[src/rtl/hazard_interlock.sv]
// Stall/flush interlock for the 5-stage pipeline: detects hazards the
// forwarding network cannot cover (load-use, load or ALU result feeding an
// ID-stage branch compare, mult/div occupancy), freezes PC/IF_ID, injects an
// ID_EX bubble, counts stall cycles and flags a stuck pipeline.
module hazard_interlock #(
    parameter int MD_LATENCY = 4,
    parameter int CNT_W      = 32,
    parameter int MAX_STALL  = 16
) (
    input  logic             CLK,
    input  logic             RESET_N,
    input  logic [4:0]       ID_RS,
    input  logic [4:0]       ID_RT,
    input  logic             ID_UsesRS,
    input  logic             ID_UsesRT,
    input  logic             ID_Branch,
    input  logic             ID_BranchTaken,
    input  logic             ID_UsesHILO,
    input  logic             ID_MDStart,
    input  logic             ID_EX_RegWrite,
    input  logic             ID_EX_MemtoReg,
    input  logic [4:0]       ID_EX_WriteReg,
    input  logic             EX_MDStart,
    input  logic             EX_MEM_RegWrite,
    input  logic             EX_MEM_MemtoReg,
    input  logic [4:0]       EX_MEM_WriteReg,
    output logic             PC_Write,
    output logic             IF_ID_Write,
    output logic             IF_ID_Flush,
    output logic             ID_EX_Bubble,
    output logic             MD_Busy,
    output logic [CNT_W-1:0] STALL_COUNT,
    output logic             WDOG_TRIP
);

    localparam logic [3:0] MdLoad    = 4'(MD_LATENCY);
    localparam logic [7:0] WdogLimit = 8'(MAX_STALL);

    logic [3:0] mdCount;
    logic [7:0] wdogCount;
    logic [7:0] wdogNext;
    logic       exMatch;
    logic       memMatch;
    logic       luHazard;
    logic       blHazard;
    logic       baHazard;
    logic       mdHazard;
    logic       stall;

    // A producer matches when it writes a real register that ID actually reads
    function automatic logic regMatch(
        input logic [4:0] writeReg,
        input logic [4:0] rs,
        input logic [4:0] rt,
        input logic       usesRs,
        input logic       usesRt
    );
        return (writeReg != 5'd0) &&
               ((usesRs && (rs == writeReg)) || (usesRt && (rt == writeReg)));
    endfunction

    // Hazard detection and the combined stall decision
    always_comb begin
        exMatch  = regMatch(ID_EX_WriteReg, ID_RS, ID_RT, ID_UsesRS, ID_UsesRT);
        memMatch = regMatch(EX_MEM_WriteReg, ID_RS, ID_RT, ID_UsesRS, ID_UsesRT);
        luHazard = ID_EX_RegWrite && ID_EX_MemtoReg && exMatch;
        blHazard = ID_Branch && EX_MEM_RegWrite && EX_MEM_MemtoReg && memMatch;
        baHazard = ID_Branch && ID_EX_RegWrite && !ID_EX_MemtoReg && exMatch;
        mdHazard = MD_Busy && (ID_UsesHILO || ID_MDStart);
        stall    = luHazard || blHazard || baHazard || mdHazard;
    end

    // Pipeline control outputs; a stalled branch is not resolved so it never flushes
    always_comb begin
        PC_Write     = !stall;
        IF_ID_Write  = !stall;
        ID_EX_Bubble = stall;
        IF_ID_Flush  = ID_BranchTaken && !stall;
        MD_Busy      = (mdCount != 4'd0);
    end

    // Next consecutive-stall count, saturating so a long stall never wraps
    always_comb begin
        wdogNext = 8'd0;
        if (stall) begin
            wdogNext = (wdogCount == 8'hFF) ? 8'hFF : wdogCount + 8'd1;
        end
    end

    // Mult/div occupancy timer; a new issue reloads even if the unit is busy
    always_ff @(posedge CLK) begin
        if (!RESET_N) begin
            mdCount <= 4'd0;
        end else if (EX_MDStart) begin
            mdCount <= MdLoad;
        end else if (mdCount != 4'd0) begin
            mdCount <= mdCount - 4'd1;
        end
    end

    // Free-running stall-cycle performance counter
    always_ff @(posedge CLK) begin
        if (!RESET_N) begin
            STALL_COUNT <= '0;
        end else if (stall) begin
            STALL_COUNT <= STALL_COUNT + 1'b1;
        end
    end

    // Stuck-pipeline watchdog with a sticky trip flag
    always_ff @(posedge CLK) begin
        if (!RESET_N) begin
            wdogCount <= 8'd0;
            WDOG_TRIP <= 1'b0;
        end else begin
            wdogCount <= wdogNext;
            if (wdogNext == WdogLimit) begin
                WDOG_TRIP <= 1'b1;
            end
        end
    end

endmodule
[config.mk]
export PLATFORM = ihp-sg13g2
export DESIGN_NAME = hazard_interlock
export DESIGN_NICKNAME = d
export VERILOG_FILES = /design/src/rtl/hazard_interlock.sv
export SDC_FILE = /design/constraint.sdc
export NUM_CORES = 1
export LEC_CHECK = 0
export BUFFER_PORTS_ARGS = -buffer_cell sg13g2_buf_2
export CAP_MARGIN = 20
export CORE_ASPECT_RATIO = 0.6
export CORE_UTILIZATION = 49
export DETAILED_ROUTE_END_ITERATION = 8
export GPL_TIMING_DRIVEN = 0
export PLACE_DENSITY = 0.85
export SLEW_MARGIN = 0
export SYNTH_ARGS = -nofsm -noshare
export SYNTH_HDL_FRONTEND = slang
export SYNTH_SLANG_ARGS = --single-unit
[constraint.sdc]
create_clock -name CLK -period 1.5 [get_ports CLK]
set_input_delay 0.225 -clock CLK [delete_from_list [all_inputs] [get_ports CLK]]
set_output_delay 0.225 -clock CLK [all_outputs]
set_load 0.005 [all_outputs]
# ---- Word level (Yosys, flattened, before mapping)
# Index checks and enable logic that the tools add are counted.
dict set report classes {
  n_eq_ne 6
  muxes 4
  reduce_logical 29
  addsub 3
  n_bitwise 1
}
# cell count
set op_table {}
lappend op_table {{$add A32 B1 Y32 const B} 1}
lappend op_table {{$eq A5 B5 Y1} 4}
lappend op_table {{$logic_and A1 B1 Y1} 16}
lappend op_table {{$mux W8} 2}
lappend op_table {{$reduce_bool A5 Y1} 2}
lappend op_table {{$add A8 B1 Y8 const B} 1}
lappend op_table {{$eq A8 B5 Y1 const B} 1}
lappend op_table {{$eq A8 B8 Y1 const B} 1}
lappend op_table {{$logic_or A1 B1 Y1} 6}
lappend op_table {{$mux W3} 2}
lappend op_table {{$reduce_bool A4 Y1} 1}
lappend op_table {{$sub A4 B1 Y4 const B} 1}
lappend op_table {{$logic_not A1 Y1} 2}
lappend op_table {{$reduce_bool A2 Y1} 1}
lappend op_table {{$reduce_or A2 Y1} 1}
lappend op_table {{$not A1 Y1} 1}
dict set report totals {
  regBits 45
  word_cells 48
  out_inout_bits 38
  inputBits 33
}

# ---- Logic depth before layout (Yosys ltp)
dict set report logic_depth {
  ltp_word 10
  ltp_mapped 8
  depth_no_buf 7
}

# ---- Worst setup path after synthesis
# Ideal clock, no wire load.
dict set report synth_timing {
  kind {input -> register}
  from {input port ID_RS[2]}
  to {register STALL_COUNT[7]}
  stages 8
  t_arrival_ns 1.311
  required_ns 1.374
  setup_slack_ns 0.062
  setup_ns 0.126
  n_path_buf 1
  path_cell_list {xor2_1 > nor4_1 > nand3_1 > a221oi_1 > o21ai_1 > buf_4 > or3_1 > a21oi_1}
}
dict set report synth_via {
  elab_chain_len 8
}
# element line
set synth_lines {}
lappend synth_lines {{from (decl)} 12} ;# input logic [4:0] ID_RS,
lappend synth_lines {{$eq A5 B5 Y1} 59} ;# ((usesRs && (rs == writeReg)) || (usesRt && (rt == writeReg)));
lappend synth_lines {{$logic_and A1 B1 Y1} 59}
lappend synth_lines {{$logic_or A1 B1 Y1} 59}
lappend synth_lines {{$logic_and A1 B1 Y1} 58} ;# return (writeReg != 5'd0) &&
lappend synth_lines {{$logic_and A1 B1 Y1 (on tied branches)} {66, 67}}
lappend synth_lines {{$logic_or A1 B1 Y1} 70} ;# stall = luHazard || blHazard || baHazard || mdHazard;
lappend synth_lines {{$logic_or A1 B1 Y1 * (2 in series)} 70}
lappend synth_lines {{to (signal assigned)} 106} ;# STALL_COUNT <= STALL_COUNT + 1'b1;
lappend synth_lines {{to (decl)} 32} ;# output logic [CNT_W-1:0] STALL_COUNT,
# Every way passes the cells marked *; elsewhere a longest branch is shown, timed or not.
# A chain may end at the register's enable or synchronous reset.

# ---- Worst setup path in the final report
dict set report layout_timing {
  from {input port ID_RT[4]}
  to {output port IF_ID_Flush}
}
dict set report layout_via {
  elab_chain_len 10
}
# element line
set layout_lines {}
lappend layout_lines {{from (decl)} 13} ;# input logic [4:0] ID_RT,
lappend layout_lines {{$eq A5 B5 Y1} 59}
lappend layout_lines {{$logic_and A1 B1 Y1} 59}
lappend layout_lines {{$logic_or A1 B1 Y1} 59}
lappend layout_lines {{$logic_and A1 B1 Y1} 58}
lappend layout_lines {{$logic_and A1 B1 Y1 (on tied branches)} {66, 67}}
lappend layout_lines {{$logic_or A1 B1 Y1} 70}
lappend layout_lines {{$logic_or A1 B1 Y1 * (2 in series)} 70}
lappend layout_lines {{$logic_not A1 Y1 *} 78} ;# IF_ID_Flush = ID_BranchTaken && !stall;
lappend layout_lines {{$logic_and A1 B1 Y1 *} 78}
lappend layout_lines {{to (decl)} 29} ;# output logic IF_ID_Flush,
# Marks and branches as above.

==> flow_metrics.py <==
metrics = {
    "status": {
        "status": "finished, violations left",
        "violations": "negative setup slack",
    },
    "placed_design": {
        "io_buffers": 70,
        "gp_congestion": 0.501,
        "dp_hpwl_mm": 7.90,
        "post-place-ws_ns": -0.508,
        "dp.cells": 403,
    },
    "min_path": {
        "hold_class": "in2reg",
    },
    "synth": {
        "synthCells": 281,
        "yosysWarningCount": 1,
        "synth_area_per_cell_um2": 16.2,
        "muxShareOfSynthArea_pct": 0.397,
        "yosysSeqAreaShare_pct": 48.3,
        "synth-simple-area-share_pct": 23.1,
        "synth_ff_type": "dfrbpq_1",
        "synth_comb_area_leader": "simple AND/OR/NAND/NOR gates",
        "synth_area_um2": 4570,
        "yosysTopAreaCell": "dfrbpq_1",
        "ys_top_cells_by_area": "dfrbpq_1 (48%), o21ai_1 (7.6%), a21oi_1 (7.0%)",
        "yosysMostFrequentCell": "dfrbpq_1",
        "post_synth_xor_area_fraction_pct": 8.90,
        "synth.distinct_cells": 32,
        "ys_seq_elements": 45,
        "synth_common_cells": "dfrbpq_1 (45), o21ai_1 (38), a21oi_1 (35)",
        "synth_compound_area_share_pct": 15.3,
        "synth_top_area_share_pct": 48.3,
    },
    "detailed_routing": {
        "drcViolationCount": 0,
        "viasPerCell": 5.71,
        "first_iter_violations": 123,
        "wirelength_mm": 10.5,
        "drt_pass1_iterations": 4,
        "ant_nets": 0,
        "route.vias.total": 2488,
        "routedWlPerCell_um": 24.2,
        "dr_wl_metal4_um": 503,
        "drt-metal2-wl_mm": 5.65,
        "wl_metal3_mm": 4.39,
        "top_layer_used": "Metal4",
    },
    "timing": {
        "post-route-period-util_pct": 104,
        "period_needed_ns": 1.55,
        "worst_pin_slew_ns": 0.234,
        "setup_viol": 24,
        "clock_skew_ns": 0.0111,
        "maxSlewHeadroom_pct": 90.7,
        "finalHoldViolCount": 0,
        "layout_setup_ws_ns": -0.0540,
        "rsz0062_at_grt": "true",
        "drv_fanout": 0,
        "hold_slack_ns": 0.129,
        "slew_viol_final": 0,
        "max_freq_mhz": 644,
    },
    "die": {
        "core_area_um2": 8930,
        "start_util_pct": 51.1,
        "row_count": 19,
        "dieArea_um2": 17500,
        "taps": 0,
        "dieWidth_um": 160,
        "die_h_um": 110,
        "pin_count": 71,
    },
    "setup_path": {
        "r2r-end": "STALL_COUNT[13]",
        "cp_slowest_stage_delay_ns": 0.21,
        "cpMostUsedCell": "buf_2",
        "worst_setup_path_start_kind": "input port",
        "path_max_fanout": 5,
        "cp_slowest_cell": "nor4_1",
        "r2r-start": "mdCount[1]",
        "cp-endpoint": "IF_ID_Flush",
        "worstPathArrival_ns": 1.33,
        "path_class": "in2out",
        "ff2ff_setup_slack_ns": 0.09,
        "r2r_cells": 10,
        "end_kind": "primary output",
        "critPathLaunch": "ID_RT[4]",
        "critical_path_required_ns": 1.27,
        "crit_chain": "buf_2, xor2_1, nor4_1, nand3_1, a221oi_1, buf_2, or2_2, inv_2, and2_1, buf_2",
    },
    "power": {
        "pwr_density_cell_nw_per_um2": 377,
        "leakagePower_nw": 208,
        "ir_drop_mv": 7.34,
    },
    "layout": {
        "layout-drive-gt1-share_pct": 28.0,
        "antenna-diode-count": 0,
        "fin_cells": 436,
        "syn_to_final_growth_pct": 35.5,
        "nets": 468,
    },
    "global_route": {
        "globalRouteOverflowTotal": 0,
        "grt_max_degree": 9,
        "grt_usage_pct": 7.69,
        "grt_pass1_wl_mm": 15.4,
        "grt_pass1_vias": 2429,
        "antenna_found_initial": 0,
    },
    "clock_tree": {
        "clock-sinks": 45,
        "cts_tree": "built",
        "cts_buffers": 9,
        "root_buffer": "buf_4",
        "clk_latency_ns": 0.24,
        "h-tree-depth": 3,
        "clockBufferDepth": 2,
        "cts_hold_repair.buffers": 0,
        "clkTransAtPathRegs_ns": 0.04,
    },
    "flow_run": {
        "cap_viol_max_count": 0,
    },
}
## what timing repair did
item	CTS	global route
pin swaps	9	25
setup endpoints to repair	35	32
setup buffers	7	15
gates resized for setup	7	41
## how the worst min path moves through the flow
| stage | cells after the start | slack (ns) | from | end |
|---|---|---|---|---|
| after floorplan | 2 | 0.27 | mdCount[3] | mdCount[3] |
| after global placement | 2 | 0.28 | WDOG_TRIP | WDOG_TRIP |
| after detailed placement | 2 | 0.29 | WDOG_TRIP | WDOG_TRIP |
| after CTS | 2 | 0.11 | EX_MDStart | mdCount[3] |
| after global routing | 2 | 0.10 | EX_MDStart | mdCount[3] |
| final | 2 | 0.13 | EX_MDStart | mdCount[3] |
## metrics by stage
| step | util [%] | setup TNS (ns) | instance area, um2 | power (mW) |
|---|---|---|---|---|
| 2_1_floorplan | - | 0 | 4880 | 1.74 |
| 5_1_grt | 69.3 | -2.79 | 6190 | 2.40 |
| 3_3_place_gp | 61.8 | -7.10 | 5520 | 1.81 |
| 3_5_place_dp | 62.5 | -14.45 | 5580 | 1.82 |
| 6_report | 69.3 | -0.822 | 6190 | 2.33 |
| 4_1_cts | 64.9 | -0.00507 | 5790 | 2.30 |
## power breakdown
part	internal, mW	total [mW]	switching [mW]
Sequential	1.63	1.64	0.00908
Combinational	0.0955	0.196	0.100
Clock	0.227	0.496	0.270
## state kept, by name, summed over array words and instances, names as in the netlist
| signal | count |
|---|---|
| mdCount | 4 |
| wdogCount | 8 |
| STALL_COUNT | 32 |
| WDOG_TRIP | 1 |
## metal layers
layer,vias up,track usage (%)
Metal3,83,12.1
Metal4,0,0
Metal1,1294,-
Metal5,-,0
Metal2,1111,19.7
## area by class of cell
type | count | area [um2]
Inverter | 16 | 88.9
Clock buffer | 9 | 131
Timing Repair Buffer | 100 | 1070
Sequential cell | 45 | 2210
Tie cell | 45 | 327
Multi-Input combinational cell | 209 | 2270
Buffer | 9 | 79.8
Clock inverter | 3 | 16.3
Fill cell | 417 | 2740
## worst max-delay path, delay by kind of cell
| family | cells | cell delay [ns] |
|---|---|---|
| simple gates | 4 | 0.51 |
| compound gates | 1 | 0.16 |
| xor+xnor | 1 | 0.11 |
| buf+inv | 4 | 0.32 |
## cell usage in the layout, fill, tap and decap left out, drive strengths merged
master	n
a21o	1
a21oi	35
a221oi	1
a22oi	1
and2	7
and3	2
and4	1
buf	118
dfrbpq	45
inv	19
mux2	1
nand2	12
nand2b	1
nand3	15
nand3b	3
nand4	3
nor2	13
nor2b	1
nor3	3
nor4	8
o21ai	38
or2	8
or3	26
or4	1
tiehi	45
xnor2	11
xor2	17
## kinds of logic (layout without fill, tap and decap cells)
family / count (synthesis) / after routing
other cells: 1 / 45
xor+xnor: 28 / 28
simple gates: 104 / 104
flops: 45 / 45
buf+inv: 26 / 137
mux: 1 / 1
compound gates: 76 / 76
(Power assumes the default switching activity.)
